===== src/rtl/ro_puf_chall_seq_pkg.sv =====
`default_nettype none
// ============================================================================
// Module   : ro_puf_pkg
// Purpose  : Shared FSM state encoding, default constants and a small helper
//            for the RO-PUF challenge sequencer.
// Revision : 1.0 - initial release
// ============================================================================
package ro_puf_pkg;

  // Sequencer states; explicit 3-bit encoding
  typedef enum logic [2:0] {
    ST_IDLE    = 3'd0,
    ST_CLEAR   = 3'd1,
    ST_SETTLE  = 3'd2,
    ST_COUNT   = 3'd3,
    ST_CAPTURE = 3'd4,
    ST_WRITE   = 3'd5,
    ST_DONE    = 3'd6
  } state_e;

  localparam int DEF_CHALL_W    = 8;
  localparam int DEF_WIN_CYC    = 1024;
  localparam int DEF_SETTLE_CYC = 4;

  function automatic int max_int(input int a, input int b);
    return (a > b) ? a : b;
  endfunction

endpackage
`default_nettype wire


===== src/rtl/ro_puf_chall_seq_if.sv =====
`default_nettype none
// ============================================================================
// Module   : ro_puf_chall_seq_if
// Purpose  : Control/status and RAM write bundle of the RO-PUF sequencer.
//            vote_unstable_o exists only when RO_PUF_MAJORITY_EN is defined.
// Revision : 1.0 - initial release
// ============================================================================
interface ro_puf_chall_seq_if #(
  parameter int NUM_BITS = 32,
  parameter int CHALL_W  = 8,
  parameter int ADDR_W   = 5
);
  logic                start_i;
  logic [CHALL_W-1:0]  chall_base_i;
  logic [ADDR_W-1:0]   ram_addr_i;
  logic                cmp_bit_i;
  logic                busy_o;
  logic                done_o;
  logic                roen_o;
  logic                cnt_clr_o;
  logic                cnt_en_o;
  logic [CHALL_W-1:0]  chall_o;
  logic [NUM_BITS-1:0] resp_o;
  logic [ADDR_W-1:0]   wr_addr_o;
  logic [NUM_BITS-1:0] wr_data_o;
  logic                wr_en_o;
`ifdef RO_PUF_MAJORITY_EN
  logic                vote_unstable_o;
`endif

  // Controller / testbench side
  modport master (
`ifdef RO_PUF_MAJORITY_EN
    input  vote_unstable_o,
`endif
    output start_i, chall_base_i, ram_addr_i, cmp_bit_i,
    input  busy_o, done_o, roen_o, cnt_clr_o, cnt_en_o, chall_o,
    input  resp_o, wr_addr_o, wr_data_o, wr_en_o
  );

  // Sequencer side
  modport slave (
`ifdef RO_PUF_MAJORITY_EN
    output vote_unstable_o,
`endif
    input  start_i, chall_base_i, ram_addr_i, cmp_bit_i,
    output busy_o, done_o, roen_o, cnt_clr_o, cnt_en_o, chall_o,
    output resp_o, wr_addr_o, wr_data_o, wr_en_o
  );
endinterface
`default_nettype wire


===== src/rtl/ro_puf_chall_seq_win_timer.sv =====
`default_nettype none
// ============================================================================
// Module   : ro_puf_win_timer
// Purpose  : Loadable down-counter. go_i loads a period of load_i cycles;
//            expire_o is high in the last cycle of that period. A go_i in the
//            expire cycle starts the next period back-to-back.
// Revision : 1.0 - initial release
// ============================================================================
module ro_puf_win_timer #(
  parameter int TMR_W = 4
) (
  input  wire logic             clk,
  input  wire logic             rst,
  input  wire logic             go_i,
  input  wire logic [TMR_W-1:0] load_i,
  output logic                  expire_o
);

  logic [TMR_W-1:0] cnt_q;
  logic             active_q;

  // Count down from load-1 to zero, then go idle until reloaded
  always_ff @(posedge clk or negedge rst) begin
    if (!rst) begin
      cnt_q    <= '0;
      active_q <= 1'b0;
    end else if (go_i) begin
      cnt_q    <= load_i - TMR_W'(1);
      active_q <= 1'b1;
    end else if (active_q) begin
      if (cnt_q == '0) active_q <= 1'b0;
      else             cnt_q    <= cnt_q - TMR_W'(1);
    end
  end

  assign expire_o = active_q && (cnt_q == '0);

endmodule
`default_nettype wire


===== src/rtl/ro_puf_chall_seq.sv =====
`default_nettype none
// ============================================================================
// Module   : ro_puf_chall_seq
// Purpose  : Walks NUM_BITS consecutive challenges from chall_base, runs one
//            clear/settle/count/capture evaluation per challenge, packs the
//            comparator bits LSB first and writes the word to RAM.
//            Optional macro RO_PUF_MAJORITY_EN: three evaluations per
//            challenge with majority vote and a vote_unstable flag.
// Revision : 1.0 - initial release
// ============================================================================
module ro_puf_chall_seq
  import ro_puf_pkg::*;
#(
  parameter int NUM_BITS   = 32,
  parameter int CHALL_W    = DEF_CHALL_W,
  parameter int WIN_CYC    = DEF_WIN_CYC,
  parameter int SETTLE_CYC = DEF_SETTLE_CYC,
  parameter int ADDR_W     = 5
) (
  input wire logic          clk,
  input wire logic          rst,
  ro_puf_chall_seq_if.slave bus
);

  localparam int TMR_W = $clog2(max_int(WIN_CYC, SETTLE_CYC)) + 1;
  localparam int IDX_W = (NUM_BITS > 1) ? $clog2(NUM_BITS) : 1;
  localparam logic [TMR_W-1:0] SETTLE_LD = TMR_W'(SETTLE_CYC);
  localparam logic [TMR_W-1:0] WIN_LD    = TMR_W'(WIN_CYC);

  state_e              state_q, state_d;
  logic [IDX_W-1:0]    idx_q;
  logic [CHALL_W-1:0]  chall_q;
  logic [ADDR_W-1:0]   addr_q;
  logic [NUM_BITS-1:0] resp_q;

  logic             w_tmr_go;
  logic [TMR_W-1:0] w_tmr_load;
  logic             w_tmr_expire;
  logic             w_last_bit;
  logic             w_last_eval;
  logic             w_bit;

`ifdef RO_PUF_MAJORITY_EN
  logic [1:0] vote_cnt_q;
  logic [1:0] votes_q;
  logic       unstable_q;
  logic       w_split;

  assign w_last_eval = (vote_cnt_q == 2'd2);
  assign w_bit   = (votes_q[0] & votes_q[1]) | (votes_q[0] & bus.cmp_bit_i)
                 | (votes_q[1] & bus.cmp_bit_i);
  assign w_split = !((votes_q[0] == votes_q[1]) && (votes_q[1] == bus.cmp_bit_i));
  assign bus.vote_unstable_o = unstable_q;
`else
  assign w_last_eval = 1'b1;
  assign w_bit       = bus.cmp_bit_i;
`endif

  assign w_last_bit = (idx_q == IDX_W'(NUM_BITS - 1));

  ro_puf_win_timer #(.TMR_W(TMR_W)) u_timer (
    .clk      (clk),
    .rst      (rst),
    .go_i     (w_tmr_go),
    .load_i   (w_tmr_load),
    .expire_o (w_tmr_expire)
  );

  // State register
  always_ff @(posedge clk or negedge rst) begin
    if (!rst) state_q <= ST_IDLE;
    else      state_q <= state_d;
  end

  // Next-state, timer control and decoded outputs
  always_comb begin
    state_d       = state_q;
    w_tmr_go      = 1'b0;
    w_tmr_load    = '0;
    bus.busy_o    = (state_q != ST_IDLE);
    bus.done_o    = 1'b0;
    bus.roen_o    = 1'b0;
    bus.cnt_clr_o = 1'b0;
    bus.cnt_en_o  = 1'b0;
    bus.wr_en_o   = 1'b0;
    case (state_q)
      ST_IDLE: if (bus.start_i) state_d = ST_CLEAR;
      ST_CLEAR: begin
        bus.cnt_clr_o = 1'b1;
        w_tmr_go      = 1'b1;
        w_tmr_load    = SETTLE_LD;
        state_d       = ST_SETTLE;
      end
      ST_SETTLE: begin
        bus.roen_o = 1'b1;
        if (w_tmr_expire) begin
          w_tmr_go   = 1'b1;
          w_tmr_load = WIN_LD;
          state_d    = ST_COUNT;
        end
      end
      ST_COUNT: begin
        bus.roen_o   = 1'b1;
        bus.cnt_en_o = 1'b1;
        if (w_tmr_expire) state_d = ST_CAPTURE;
      end
      // Counts are frozen here; cnt_en dropped at the end of COUNT
      ST_CAPTURE: state_d = (w_last_eval && w_last_bit) ? ST_WRITE : ST_CLEAR;
      ST_WRITE: begin
        bus.wr_en_o = 1'b1;
        state_d     = ST_DONE;
      end
      ST_DONE: begin
        bus.done_o = 1'b1;
        state_d    = ST_IDLE;
      end
      default: state_d = ST_IDLE;
    endcase
  end

  // Run context: sample inputs at start, pack captured bits, step challenge
  always_ff @(posedge clk or negedge rst) begin
    if (!rst) begin
      idx_q   <= '0;
      chall_q <= '0;
      addr_q  <= '0;
      resp_q  <= '0;
`ifdef RO_PUF_MAJORITY_EN
      vote_cnt_q <= '0;
      votes_q    <= '0;
      unstable_q <= 1'b0;
`endif
    end else if (state_q == ST_IDLE && bus.start_i) begin
      idx_q   <= '0;
      chall_q <= bus.chall_base_i;
      addr_q  <= bus.ram_addr_i;
      resp_q  <= '0;
`ifdef RO_PUF_MAJORITY_EN
      vote_cnt_q <= '0;
      unstable_q <= 1'b0;
`endif
    end else if (state_q == ST_CAPTURE) begin
      if (w_last_eval) begin
        resp_q[idx_q] <= w_bit;
`ifdef RO_PUF_MAJORITY_EN
        unstable_q <= unstable_q | w_split;
        vote_cnt_q <= '0;
`endif
        if (!w_last_bit) begin
          idx_q   <= idx_q + IDX_W'(1);
          chall_q <= chall_q + CHALL_W'(1);
        end
      end else begin
`ifdef RO_PUF_MAJORITY_EN
        votes_q[vote_cnt_q[0]] <= bus.cmp_bit_i;
        vote_cnt_q             <= vote_cnt_q + 2'd1;
`endif
      end
    end
  end

  assign bus.chall_o   = chall_q;
  assign bus.resp_o    = resp_q;
  assign bus.wr_addr_o = addr_q;
  assign bus.wr_data_o = resp_q;

endmodule
`default_nettype wire


===== src/flat_wrapper.sv =====
// flat-port wrapper written by rule: the top's interface ports become plain ports
module ro_puf_chall_seq_flat import ro_puf_pkg::*;
#(
  parameter int NUM_BITS   = 32,
  parameter int CHALL_W    = DEF_CHALL_W,
  parameter int WIN_CYC    = DEF_WIN_CYC,
  parameter int SETTLE_CYC = DEF_SETTLE_CYC,
  parameter int ADDR_W     = 5
)
  (clk, rst, bus_start_i, bus_chall_base_i, bus_ram_addr_i, bus_cmp_bit_i, bus_busy_o, bus_done_o, bus_roen_o, bus_cnt_clr_o, bus_cnt_en_o, bus_chall_o, bus_resp_o, bus_wr_addr_o, bus_wr_data_o, bus_wr_en_o);
  ro_puf_chall_seq_if #(.NUM_BITS(NUM_BITS), .CHALL_W(CHALL_W), .ADDR_W(ADDR_W)) bus_i ();
  input wire logic clk;
  input wire logic rst;
  input wire logic [$bits(bus_i.start_i)-1:0] bus_start_i;
  input wire logic [$bits(bus_i.chall_base_i)-1:0] bus_chall_base_i;
  input wire logic [$bits(bus_i.ram_addr_i)-1:0] bus_ram_addr_i;
  input wire logic [$bits(bus_i.cmp_bit_i)-1:0] bus_cmp_bit_i;
  output wire logic [$bits(bus_i.busy_o)-1:0] bus_busy_o;
  output wire logic [$bits(bus_i.done_o)-1:0] bus_done_o;
  output wire logic [$bits(bus_i.roen_o)-1:0] bus_roen_o;
  output wire logic [$bits(bus_i.cnt_clr_o)-1:0] bus_cnt_clr_o;
  output wire logic [$bits(bus_i.cnt_en_o)-1:0] bus_cnt_en_o;
  output wire logic [$bits(bus_i.chall_o)-1:0] bus_chall_o;
  output wire logic [$bits(bus_i.resp_o)-1:0] bus_resp_o;
  output wire logic [$bits(bus_i.wr_addr_o)-1:0] bus_wr_addr_o;
  output wire logic [$bits(bus_i.wr_data_o)-1:0] bus_wr_data_o;
  output wire logic [$bits(bus_i.wr_en_o)-1:0] bus_wr_en_o;
  assign bus_i.start_i = bus_start_i;
  assign bus_i.chall_base_i = bus_chall_base_i;
  assign bus_i.ram_addr_i = bus_ram_addr_i;
  assign bus_i.cmp_bit_i = bus_cmp_bit_i;
  assign bus_busy_o = bus_i.busy_o;
  assign bus_done_o = bus_i.done_o;
  assign bus_roen_o = bus_i.roen_o;
  assign bus_cnt_clr_o = bus_i.cnt_clr_o;
  assign bus_cnt_en_o = bus_i.cnt_en_o;
  assign bus_chall_o = bus_i.chall_o;
  assign bus_resp_o = bus_i.resp_o;
  assign bus_wr_addr_o = bus_i.wr_addr_o;
  assign bus_wr_data_o = bus_i.wr_data_o;
  assign bus_wr_en_o = bus_i.wr_en_o;
  ro_puf_chall_seq #(.NUM_BITS(NUM_BITS), .CHALL_W(CHALL_W), .WIN_CYC(WIN_CYC), .SETTLE_CYC(SETTLE_CYC), .ADDR_W(ADDR_W)) u_core (.clk(clk), .rst(rst), .bus(bus_i));
endmodule

===== config.mk =====
export PLATFORM = asap7
export DESIGN_NAME = ro_puf_chall_seq_flat
export DESIGN_NICKNAME = d
export VERILOG_FILES = /design/src/rtl/ro_puf_chall_seq_pkg.sv /design/src/rtl/ro_puf_chall_seq_if.sv /design/src/rtl/ro_puf_chall_seq_win_timer.sv /design/src/rtl/ro_puf_chall_seq.sv /design/src/flat_wrapper.sv
export SDC_FILE = /design/constraint.sdc
export NUM_CORES = 1
export LEC_CHECK = 0
export BUFFER_PORTS_ARGS = -buffer_cell BUFx2_ASAP7_75t_R
export CAP_MARGIN = 15
export CORE_ASPECT_RATIO = 1.5
export CORE_MARGIN = 0.5
export CORE_UTILIZATION = 55
export CORNER = BC
export DETAILED_ROUTE_END_ITERATION = 6
export PLACE_DENSITY = 0.79
export SLEW_MARGIN = 20
export SYNTH_ARGS = -nofsm -noshare
export SYNTH_HDL_FRONTEND = slang
export SYNTH_SLANG_ARGS = --single-unit

===== constraint.sdc =====
# times in ps, capacitances in fF
create_clock -name clk -period 220 [get_ports clk]
set_input_delay 44 -clock clk [delete_from_list [all_inputs] [get_ports clk]]
set_output_delay 44 -clock clk [all_outputs]
set_load 1 [all_outputs]

## Word-level counts from Yosys, hierarchy flattened

Cells that the tools add are included.

- Add/subtract/negate cells: 4
- Magnitude comparators: 2
- Equality and inequality tests: 12
- Multiplexer cells: 31
- Reductions and logical operators: 12

Operators with widths:

| operator | number |
|---|---|
| 2-to-1 mux 32 bit | 2 |
| 2-to-1 mux 11 bit | 4 |
| bitwise mux 32 bit | 1 |
| 2-to-1 mux 8 bit | 3 |
| one-hot mux 11 bit (2 select lines) | 1 |
| subtractor 11 x 1 -> 11 bit (second input constant) | 2 |
| one-hot mux 3 bit (6 select lines) | 1 |
| 2-to-1 mux 5 bit | 3 |
| 2-to-1 mux 3 bit | 4 |
| zero test 11 bit | 1 |
| 2-to-1 mux 1 bit | 10 |
| inequality test 2 bit (second input constant) | 5 |
| equality test 3 bit (second input constant) | 3 |
| adder 8 x 1 -> 8 bit (second input constant) | 1 |
| equality test 3 x 2 -> 1 bit (second input constant) | 2 |
| < comparator 5 x 6 -> 1 bit (second input constant) | 1 |
| adder 5 x 1 -> 5 bit (second input constant) | 1 |
| demux 1 bit (select 5 bit) | 1 |
| equality test 5 bit (second input constant) | 1 |
| >= comparator 5 x 1 -> 1 bit (second input constant) | 1 |
| AND reduction 2 bit | 2 |
| nonzero test 2 bit | 2 |
| equality test 3 x 1 -> 1 bit (second input constant) | 1 |
| logical AND 1 bit | 3 |
| other kinds (5) | 5 |

- Register bits: 65
- Input port bits: 17
- Output and inout bits: 83

## Longest topological paths before layout

Gate-level depths: netlist of the first run.

- Depth in word-level cells: 7
- Depth in mapped cells: 7

## Hierarchy

From an unflattened synthesis of the first run, not the netlist that was laid out.

- Cells, all modules: 461
- Area total of the unflattened synthesis: 60.857 µm²

Modules (own cells, without submodules):

| module | times used | cells an instance | area each (µm²) |
|---|---|---|---|
| ro_puf_chall_seq | 1 | 367 | 47.808 |
| ro_puf_win_timer | 1 | 94 | 13.049 |

## Least setup slack after synthesis of the first run

No wires, ideal clock.

- Path kind: flip-flop to flip-flop
- Start point: register u_core.state_q[2]
- End point: register u_core.state_q[2]
- Setup time: 15.3 ps
- Data arrival time: 181.0 ps
- Slack: 23.7 ps
- Stages on the path, launching flop included: 8
- Period minus slack after synthesis: 196.3 ps
- Cells stage by stage: DFFASRHQNx1 > INVx1 > BUFx3 > AND4x1 > BUFx3 > NAND2x2 > OA211x2 > AOI221x1

- Word-level cells in the longest chain between the ends: 3

RTL lines:

| what | RTL line | RTL |
|---|---|---|
| start: declaration | ro_puf_chall_seq.sv:30 | `state_e state_q, state_d;` |
| start signal: assignment | ro_puf_chall_seq.sv:72 | `else state_q <= state_d;` |
| equality test 3 x 2 -> 1 bit / zero test 3 bit (equally long branches) | ro_puf_chall_seq.sv:86 | `case (state_q)` |
| inequality test 2 bit (no line) | n/a |  |
| AND reduction 3 bit (no line) | n/a |  |

Several ways; a longest one is shown, not always the timed one.
A chain may end at the register's enable or synchronous reset.

## Final worst setup path of the first run

- Start point: register u_core.state_q[2]
- End point: output port bus_cnt_clr_o

- Word-level cells in the longest chain between the ends: 2

RTL lines:

| what | RTL line | RTL |
|---|---|---|
| equality test 3 x 1 -> 1 bit | ro_puf_chall_seq.sv:86 |  |
| 2-to-1 mux 1 bit | ro_puf_chall_seq.sv:86 |  |
| end: declaration | flat_wrapper.sv:21 | `output wire logic [$bits(bus_i.cnt_clr_o)-1:0] bus_cnt_clr_o;` |

Every way passes these cells.

==> summary.md, run 1 <==
| Metric | Value |
|---|---|
| Number of design-rule violations left by the first detailed-router iteration | 70 |
| Share of cells above drive strength 1 | between 30% and 40% |
| Crit end category | output port |
| R2R Path Start | u_core.state_q[0]$_DFFE_PN0P_ |
| Number of sinks on the clock net | 65 |
| Maximum level of the CTS H-tree | 3 |
| Number of vias per cell | 6.53 |
| Cell chosen for the clock root | BUFx4 |
| Worst min-delay path class | in2async |
| Routability Congestion | ~0.55 |
| Yosys reg bits | 65 |
| Final max-slew violation count | 0 |
| Floorplan row count | 45 |
| Rel. slew slack | 73.6% |
| Die W | 9.29 um |
| Initial core utilization | about 57% |
| Vertical die dimension | between 10 and 15 um |
| Longest Clk Path Bufs | 2 |
| Post-detailed-route wirelength per cell | 1.67 um |
| Dpl hpwl | between 800 and 900 um |
| Crit path cell chain | BUFx3 > AND2x2 > NAND2x2 > INVx1 > BUFx2 |
| Most frequent cell after synthesis | DFFASRHQNx1 |
| Number of inserted filler cells in the final layout | between 500 and 600 |
| Critical path's top delay family | buffers and inverters |
| I/O pin count | 100 |
| Max-capacitance violation count | 0 |
| Via count of the first global-routing pass | 4024 |
| Number of design rule violations left after detail routing | 0 |
| Antenna cell count | 0 |
| R2R Path End | u_core.bus.resp_o[13]$_DFFE_PN0P_ |
| Overall via count from detail_route | ~4300 |
| Syn Inst Count | 430 |
| CP Buf/Inv Count | 3 |
| Skew-Pair Late Insertion Delay | between 40 and 50 ps |
| Worst hold margin | 7.21 ps |
| Final setup violating endpoints | 0 |
| Cell variety after synth | 39 |
| Detailed-routing iteration count for the pre-antenna-repair pass | 3 |
| Hold Vio Cnt, Final | 0 |
| FMAX | 4630 MHz |
| Post-synth ARST share | between 90% and 100% |
| CP Data Required Time | roughly 180 ps |
| Final critical-path setup slack | around 3.9 ps |
| Total clock buffers created by CTS | 9 |
| Sequential cell area | about 25 um^2 |
| Antenna Nets Post-Route | 0 |
| Dominant cell type by area after synthesis | DFFASRHQNx1 |
| Pwr/cell area | ~23000 nW/um^2 |
| Clk_skew | 2.76 ps |
| Area inside the core boundary | 99.7 um^2 |
| LEAKAGE | 37.2 nW |
| Minimum clock period after layout | around 220 ps |
| Clock edge transition at the registers on the reported setup and hold paths | between 15 and 20 ps |
| Mapped cell area | ~57 um^2 |
| Sequential element share of the synthesized area | a little over two fifths |
| Worst Path Class, Setup | reg2out |
| Utilization after layout | 69.5% |
| Overflow left after global routing | 0 |
| Depth of the worst register-to-register path | 6 |
| Area taken by multi-input logic gates | 24.5 um^2 |
| Setup slack of the most critical reg-to-reg path | between 9 and 10 ps |
| Top cells by area, synth | DFFASRHQNx1 (43%), BUFx2 (6.8%), AND3x1 (6.8%) |
| CP Max Fanout | 5 |
| CP max stage cell | DFFASRHQNx1 |
| Fraction of synthesized cell area taken by the top area cell type | a little over two fifths |
| Prevailing post-synth register cell | DFFASRHQNx1 |
| TritonCTS clock tree | done |
| Post-detailed-routing wire length | about 1100 um |
| Count of input and output buffers | between 90 and 100 |
| Global-route wire length before repair | around 1800 um |
| Commonest cells post-synth | DFFASRHQNx1 (65), INVx1 (64), BUFx2 (53), AND3x1 (44), AO21x1 (33) |
| Portion of the clock cycle consumed by the worst path in the final layout | roughly 100% |
| Die ar. | ~120 um^2 |
| Worst path max stage delay | around 46 ps |
| Number of warnings issued by yosys | 1 |
| Global-route total usage across every layer | roughly 11% |
| Worst Max-Slew Pin Slew | 84.4 ps |
| Largest net degree at the start of global routing | 33 |
| Area Overhead vs Synth | 22.2% |
| Average instance area after synthesis | about 0.13 um^2 |
| Number of nets in the layout | around 590 |
| Critical path startpoint category | register |
| Worst supply voltage drop on vdd | ~6 mV |
| Setup slack at placement | 16.0 ps |
| Run status | completed |
| Data arrival time of the worst path | about 170 ps |
==> cell type report <==
cell class / count / share of cell area, %
flip-flops and latches: 65 / 35.6
multi-input cells: 237 / 35.4
clock buffers: 16 / 2.99
inverters: 66 / 4.23
tie cells: 65 / 4.10
well taps: 90 / 3.79
repair buffers: 125 / 13.9
==> worst max-delay path by stage <==
stage	start	end	depth (start not counted)
final	u_core.state_q[2]$_DFFE_PN0P_	bus_cnt_clr_o	5
after global routing	u_core.state_q[2]$_DFFE_PN0P_	bus_cnt_clr_o	5
after CTS	u_core.state_q[2]$_DFFE_PN0P_	bus_busy_o	5
after detailed placement	u_core.u_timer.cnt_q[4]$_DFFE_PN0P_	u_core.u_timer.cnt_q[6]$_DFFE_PN0P_	5
after global placement	u_core.u_timer.cnt_q[8]$_DFFE_PN0P_	u_core.u_timer.cnt_q[6]$_DFFE_PN0P_	5
after floorplan	u_core.state_q[2]$_DFFE_PN0P_	u_core.state_q[2]$_DFFE_PN0P_	7
==> through the flow <==
| stage | std cells | power (mW) | instance area (um^2) | setup TNS [ps] |
|---|---|---|---|---|
| finish | 664 | 1.58 | 69.3 | 0 |
| global placement | 641 | 1.15 | 66.4 | 0 |
| floorplan | 494 | 1.02 | 59.5 | 0 |
| global route | 664 | 1.62 | 69.3 | -0.280 |
| CTS | 661 | 1.56 | 68.9 | 0 |
| detailed placement | 641 | 1.16 | 66.4 | 0 |
==> sequential cells by signal (all words and copies together) (netlist names) <==
register and count:
u_core.state_q 3, u_core.bus.resp_o 32, u_core.u_timer.active_q 1, u_core.bus.chall_o 8, u_core.bus.wr_addr_o 5, u_core.idx_q 5, u_core.u_timer.cnt_q 11
==> power by group <==
part | switching (mW) | internal, mW | total, mW
Sequential | 0.0750 | 0.447 | 0.522
Clock | 0.157 | 0.236 | 0.393
Combinational | 0.332 | 0.329 | 0.660
Total | 0.563 | 1.01 | 1.58
==> worst reg2reg max path, delay by kind of cell (launching register included) <==
| kind | cells | stage delay (ps) |
|---|---|---|
| AND/OR/NAND/NOR | 5 | 118 |
| buffers and inverters | 1 | 23 |
| flip-flops | 1 | 56 |
==> routing by layer <==
layer	vias to the layer above	track usage, %	share of wire [%]	routed length (um)
M1	1624	-	-	-
M2	2359	22.7	32	358
M3	282	24.4	55	604
M4	71	2.71	8.1	90
M5	0	4.71	4.9	54
M6	0	0	0	0
M7	-	0	0	0
==> kinds of logic (layout without fill, tap and decap cells) <==
family                 Yosys count  count (layout)  synth area share [%]
flip-flops                      65              65                  43.5
AND/OR/NAND/NOR                136             136                  22.8
XOR/XNOR                         8               8                  2.29
AO/OA/AOI/OAI                   93              93                  17.9
buffers and inverters          127             207                  13.4
other                            1              65                0.0772
==> cells in the final DEF, fill, tap and decap left out, types with 3 or more instances in the layout <==
master / count
AND2x2: 5
AND3x1: 43
AND4x1: 7
AO21x1: 33
AO22x1: 3
AOI21x1: 4
BUFx12: 4
BUFx2: 103
BUFx3: 22
BUFx4: 9
BUFx6f: 3
DFFASRHQNx1: 65
INVx1: 64
NAND2x1: 18
NOR2x1: 4
OA211x2: 19
OA21x2: 9
OAI21x1: 20
OR2x2: 5
OR3x1: 31
OR4x1: 7
OR5x1: 4
TIEHIx1: 65
XNOR2x2: 7
==> timing repair <==
| action | in CTS | in global routing |
|---|---|---|
| endpoints found under the setup margin | 2 | 2 |
| setup buffers | 4 | 2 |
| gates resized for setup | 2 | 1 |
| gates cloned | 0 | 1 |
| hold buffers | 0 | 0 |
| pin swaps | 1 | 0 |
Power figures use the tool's default switching activity.
==> run 2, diff against run 1 <==
--- a/config.mk
+++ b/config.mk
@@ -9,10 +9,10 @@
 export CAP_MARGIN = 15
 export CORE_ASPECT_RATIO = 1.5
 export CORE_MARGIN = 0.5
-export CORE_UTILIZATION = 55
+export CORE_UTILIZATION = 50
 export CORNER = BC
 export DETAILED_ROUTE_END_ITERATION = 6
-export PLACE_DENSITY = 0.79
+export PLACE_DENSITY = 0.73
 export SLEW_MARGIN = 20
 export SYNTH_ARGS = -nofsm -noshare
 export SYNTH_HDL_FRONTEND = slang
==> summary.md, run 2 (synthesis results as in run 1) <==
| Metric | Value |
|---|---|
| Depth of the worst register-to-register path | 6 |
| Worst min-delay path class | in2async |
| Clk_skew | around 2.6 ps |
| I/O pin count | 100 |
| Number of nets in the layout | 581 |
| Antenna cell count | 0 |
| TritonCTS clock tree | done |
| Overall via count from detail_route | 4224 |
| Longest Clk Path Bufs | 2 |
| Number of design rule violations left after detail routing | 0 |
| Portion of the clock cycle consumed by the worst path in the final layout | around 97% |
| Total clock buffers created by CTS | 9 |
| R2R Path Start | u_core.state_q[0]$_DFFE_PN0P_ |
| Clock edge transition at the registers on the reported setup and hold paths | 16 ps |
| Detailed-routing iteration count for the pre-antenna-repair pass | 4 |
| Number of design-rule violations left by the first detailed-router iteration | about 70 |
| Global-route wire length before repair | ~1800 um |
| Largest net degree at the start of global routing | 33 |
| Routability Congestion | 0.556 |
| Setup repair after global routing missed its margin | false |
| Final design instance area without fill | just under 70 um^2 |
| Worst supply voltage drop on vdd | around 5.7 mV |
| Initial core utilization | between 50% and 60% |
| Area Overhead vs Synth | 21.8% |
| Most common library cell in the layout ignoring fill and taps | BUFx2 |
| Final setup violating endpoints | 0 |
| Post-Place Cell Area | 66.5 um^2 |
| CP Max Fanout | 12 |
| Cell chosen for the clock root | BUFx4 |
| Vertical die dimension | between 10 and 15 um |
| Crit path cell chain | AND3x4 > BUFx12f > INVx2 > BUFx2 |
| Floorplan row count | 48 |
| Global-route total usage across every layer | about a tenth |
| Post-detailed-routing wire length | ~1100 um |
| Setup slack at placement | approximately 14 ps |
| Number of vias per cell | 6.35 |
| Share of cells above drive strength 1 | between 30% and 40% |
| Post-detailed-route wirelength per cell | roughly 1.7 um |
| Minimum clock period after layout | 213 ps |
| Setup slack of the most critical reg-to-reg path | approximately 7.8 ps |
| Worst Path Class, Setup | reg2out |
| FMAX | 4700 MHz |
| Critical path startpoint category | register |
| Worst Max-Slew Pin Slew | around 90 ps |
| Hold Vio Cnt, Final | 0 |
| Max reg flops | 32 |
| Final critical-path setup slack | around 7.4 ps |
| Max-capacitance violation count | 0 |
| Skew-Pair Late Insertion Delay | 46 ps |
| Via count of the first global-routing pass | between 4000 and 5000 |
| Die W | 9.69 um |
| Sum of negative setup slack | 0 ps |
| LEAKAGE | about 37 nW |
| Crit end category | output port |
| Final max-slew violation count | 0 |
| CP max stage cell | DFFASRHQNx1 |
| CP Data Required Time | ~180 ps |
| Sum of routed wire segments on M2 | roughly 370 um |
| Maximum level of the CTS H-tree | 3 |
| Count of input and output buffers | 99 |
| Routed wire length on M3 | roughly 620 um |
| Most frequent cells in the layout | BUFx2 (99), DFFASRHQNx1 (65), TIEHIx1 (65), INVx1 (62), AND3x1 (43) |
| Number of sinks on the clock net | 65 |
| Overflow left after global routing | 0 |
| Antenna Nets Post-Route | 0 |
| Worst path max stage delay | 59 ps |
| Cts-stage hold buffer count | 0 |
| Dpl hpwl | ~840 um |
| M4 wirelength from detailed routing | 84 um |
| Run status | completed |
| Data arrival time of the worst path | 169 ps |
| Rel. slew slack | 72.2% |
| Die ar. | approximately 140 um^2 |
| R2R Path End | u_core.bus.resp_o[6]$_DFFE_PN0P_ |
| Pwr/cell area | ~22000 nW/um^2 |
| Area inside the core boundary | ~110 um^2 |
run 2: cell types whose count changed in the layout (fill, tap and decap cells not counted), sizes merged:
cell and delta:
INV +3, BUF -8
run 2: area by class of cell:
cell class	instances	area, um^2
clock buffers	13	1.74
fillers	639	42.9
inverters	66	2.96
flip-flops and latches	65	24.6
repair buffers	120	9.35
well taps	96	2.80
multi-input cells	237	24.5
tie cells	65	2.84
clock inverters	3	0.233
run 2: power by group:
part	internal [mW]	switching, mW
clock network	0.206	0.168
registers	0.447	0.0795
logic	0.321	0.322
total	0.974	0.570
run 2: layer usage:
layer	share of wire (%)	GRT usage (%)
M7	0	0
M6	0	0
M5	4.4	4.25
M4	7.5	2.89
M3	55	23.0
M2	33	20.3
run 2: worst max-delay path: cells and delay by family, from the launching register on:
kind / cells / cell delay [ps]
AND/OR/NAND/NOR: 1 / 29
flip-flops: 1 / 59
buffers and inverters: 3 / 32
run 2: worst max-delay path by stage:
stage,start,endpoint,slack (ps),cells past startpoint
after CTS,u_core.state_q[2]$_DFFE_PN0P_,bus_busy_o,0.7,5
after global routing,u_core.state_q[0]$_DFFE_PN0P_,u_core.bus.resp_o[14]$_DFFE_PN0P_,1,6
final,u_core.state_q[0]$_DFFE_PN0P_,bus_busy_o,7,4
after global placement,u_core.u_timer.cnt_q[0]$_DFFE_PN0P_,u_core.u_timer.cnt_q[6]$_DFFE_PN0P_,16,5
after detailed placement,u_core.u_timer.cnt_q[0]$_DFFE_PN0P_,u_core.u_timer.cnt_q[6]$_DFFE_PN0P_,14,5
after floorplan,u_core.state_q[2]$_DFFE_PN0P_,u_core.state_q[2]$_DFFE_PN0P_,24,7
run 2: stage by stage:
step / hold WS (ps) / cells / utilization [%] / power, mW
after detailed placement: 38.3 / 646 / 59.4 / 1.15
final: 3.52 / 665 / 61.7 / 1.54
after floorplan: 27.1 / 494 / - / 1.02
after global placement: 38.5 / 646 / 59.4 / 1.14
after CTS: 4.10 / 665 / 61.4 / 1.53
after global routing: 2.18 / 665 / 61.7 / 1.59
run 2: what timing repair did:
item / CTS / global route
setup buffers: 3 / 0
endpoints found under the setup margin: 2 / 2
pin swaps: 1 / 1
gates resized for setup: 2 / 5
==> run 3, diff against run 2 <==
--- a/config.mk
+++ b/config.mk
@@ -8,7 +8,7 @@
 export BUFFER_PORTS_ARGS = -buffer_cell BUFx2_ASAP7_75t_R
 export CAP_MARGIN = 15
 export CORE_ASPECT_RATIO = 1.5
-export CORE_MARGIN = 0.5
+export CORE_MARGIN = 1
 export CORE_UTILIZATION = 50
 export CORNER = BC
 export DETAILED_ROUTE_END_ITERATION = 6
==> summary.md, run 3 (synthesis results as in run 1) <==
| Metric | Value |
|---|---|
| Vertical die dimension | ~15 um |
| Number of design rule violations left after detail routing | 0 |
| FMAX | 4690 MHz |
| Global-route wire length before repair | about 1900 um |
| Final design instance area without fill | 69.2 um^2 |
| Worst supply voltage drop on vdd | 5.49 mV |
| Antenna cell count | 0 |
| Overall via count from detail_route | 4266 |
| Skew-Pair Late Insertion Delay | 46 ps |
| Data arrival time of the worst path | about 170 ps |
| Cell Count, Final, Fillers Out | approximately 670 |
| Most frequent cells in the layout | BUFx2 (101), DFFASRHQNx1 (65), TIEHIx1 (65), INVx1 (63), AND3x1 (43) |
| LEAKAGE | ~37 nW |
| Most common library cell in the layout ignoring fill and taps | BUFx2 |
| Final max-slew violation count | 0 |
| Final setup violating endpoints | 0 |
| Portion of the clock cycle consumed by the worst path in the final layout | between 90% and 100% |
| Pwr/cell area | 22300 nW/um^2 |
| Worst Max-Slew Pin Slew | 84.7 ps |
| Clock edge transition at the registers on the reported setup and hold paths | 16 ps |
| Dpl hpwl | a little under 900 um |
| CP Max Fanout | 9 |
| Initial core utilization | between 50% and 60% |
| Number of design-rule violations left by the first detailed-router iteration | 97 |
| Cell chosen for the clock root | BUFx4 |
| Worst min-delay path class | in2async |
| Maximum level of the CTS H-tree | 3 |
| Minimum clock period after layout | between 200 and 250 ps |
| Rel. slew slack | around three quarters |
| Clk_skew | approximately 3.2 ps |
| Area Overhead vs Synth | 22.0% |
| Floorplan row count | 48 |
| Sum of routed wire segments on M2 | around 370 um |
| CP max stage cell | DFFASRHQNx1 |
| Crit end category | output port |
| Crit path cell chain | AND3x4 > BUFx6f > INVx1 > BUFx2 |
| Run status | completed |
| Total clock buffers created by CTS | 9 |
| Post-Place Cell Area | 66.5 um^2 |
| Area inside the core boundary | roughly 110 um^2 |
| M4 wirelength from detailed routing | roughly 99 um |
| Post-detailed-route wirelength per cell | 1.74 um |
| Via count of the first global-routing pass | 4049 |
| CP Buf/Inv Count | 3 |
| Post-detailed-routing wire length | 1170 um |
| Max-capacitance violation count | 0 |
| Max reg flops | 32 |
| Die W | between 10 and 15 um |
| Routed wire length on M3 | between 600 and 700 um |
| Number of sinks on the clock net | 65 |
| Detailed-routing iteration count for the pre-antenna-repair pass | 4 |
| I/O pin count | 100 |
| Sum of negative setup slack | 0 ps |
| Global-route total usage across every layer | 9.15% |
| Routability Congestion | approximately 0.55 |
| Overflow left after global routing | 0 |
| Critical path startpoint category | register |
| CP Data Required Time | 176 ps |
| Largest net degree at the start of global routing | 33 |
| Cells after DPL | around 650 |
| Count of input and output buffers | 99 |
| Worst Path Class, Setup | reg2out |
| Share of cells above drive strength 1 | roughly a third |
| Worst path max stage delay | ~56 ps |
| Hold Vio Cnt, Final | 0 |
| Number of nets in the layout | 586 |
| Number of vias per cell | ~6.4 |
| TritonCTS clock tree | done |
| Number of inserted filler cells in the final layout | approximately 660 |
| Overall power after layout | around 1.5 mW |
| Worst hold margin | 5.47 ps |
| Critical path's top delay family | flip-flops |
| Die ar. | around 160 um^2 |
| Antenna Nets Post-Route | 0 |
| Longest Clk Path Bufs | 2 |
run 3: stage by stage:
stage | worst slack (ps) | utilization (%)
floorplan | 23.7 | -
global placement | 16.2 | 59.3
detailed placement | 15.8 | 59.3
CTS | 1.32 | 61.4
global route | -0.0182 | 61.8
finish | 6.97 | 61.8
run 3: final timing paths:
kind	slack, ps	depth (start not counted)	start	end
hold / removal	5	1	rst	u_core.bus.resp_o[7]$_DFFE_PN0P_
max in group asynchronous	151	2	rst	u_core.u_timer.cnt_q[5]$_DFFE_PN0P_
hold reg to reg	38	1	u_core.u_timer.cnt_q[10]$_DFFE_PN0P_	u_core.u_timer.cnt_q[10]$_DFFE_PN0P_
min in group clk	10	3	bus_chall_base_i[2]	u_core.bus.chall_o[2]$_DFFE_PN0P_
setup reg to reg	8	6	u_core.state_q[0]$_DFFE_PN0P_	u_core.bus.resp_o[13]$_DFFE_PN0P_
setup / recovery	7	4	u_core.state_q[0]$_DFFE_PN0P_	bus_busy_o
run 3: layout make-up:
| class | count | area (um^2) | area share [%] |
|---|---|---|---|
| Multi-Input combinational cell | 237 | 24.5 | 35.4 |
| Tie cell | 65 | 2.84 | 4.11 |
| Clock buffer | 14 | 1.76 | 2.55 |
| Clock inverter | 1 | 0.0729 | 0.105 |
| Tap cell | 96 | 2.80 | 4.05 |
| Inverter | 66 | 2.95 | 4.26 |
| Timing Repair Buffer | 125 | 9.61 | 13.9 |
| Sequential cell | 65 | 24.6 | 35.6 |
run 3: power breakdown:
group          switching, mW  internal [mW]  leakage (nW)
clock                  0.157          0.202          1.51
sequential            0.0786          0.447          6.89
combinational          0.324          0.331          28.6
run 3: what timing repair did:
item | in CTS | in global routing
setup endpoints to repair | 2 | 2
resized for setup | 2 | 2
pin swaps | 1 | 0
setup buffers | 5 | 3
hold buffers | 0 | 0
run 3: layer usage:
metal  share of wire (%)  global-route usage, %  up-vias
M2                    32                   18.2     2330
M6                     0                      0        0
M7                     0                      0        -
M1                     -                      -     1623
M4                   8.5                   2.69       73
M5                   5.2                   3.86        0
M3                    54                   19.7      240
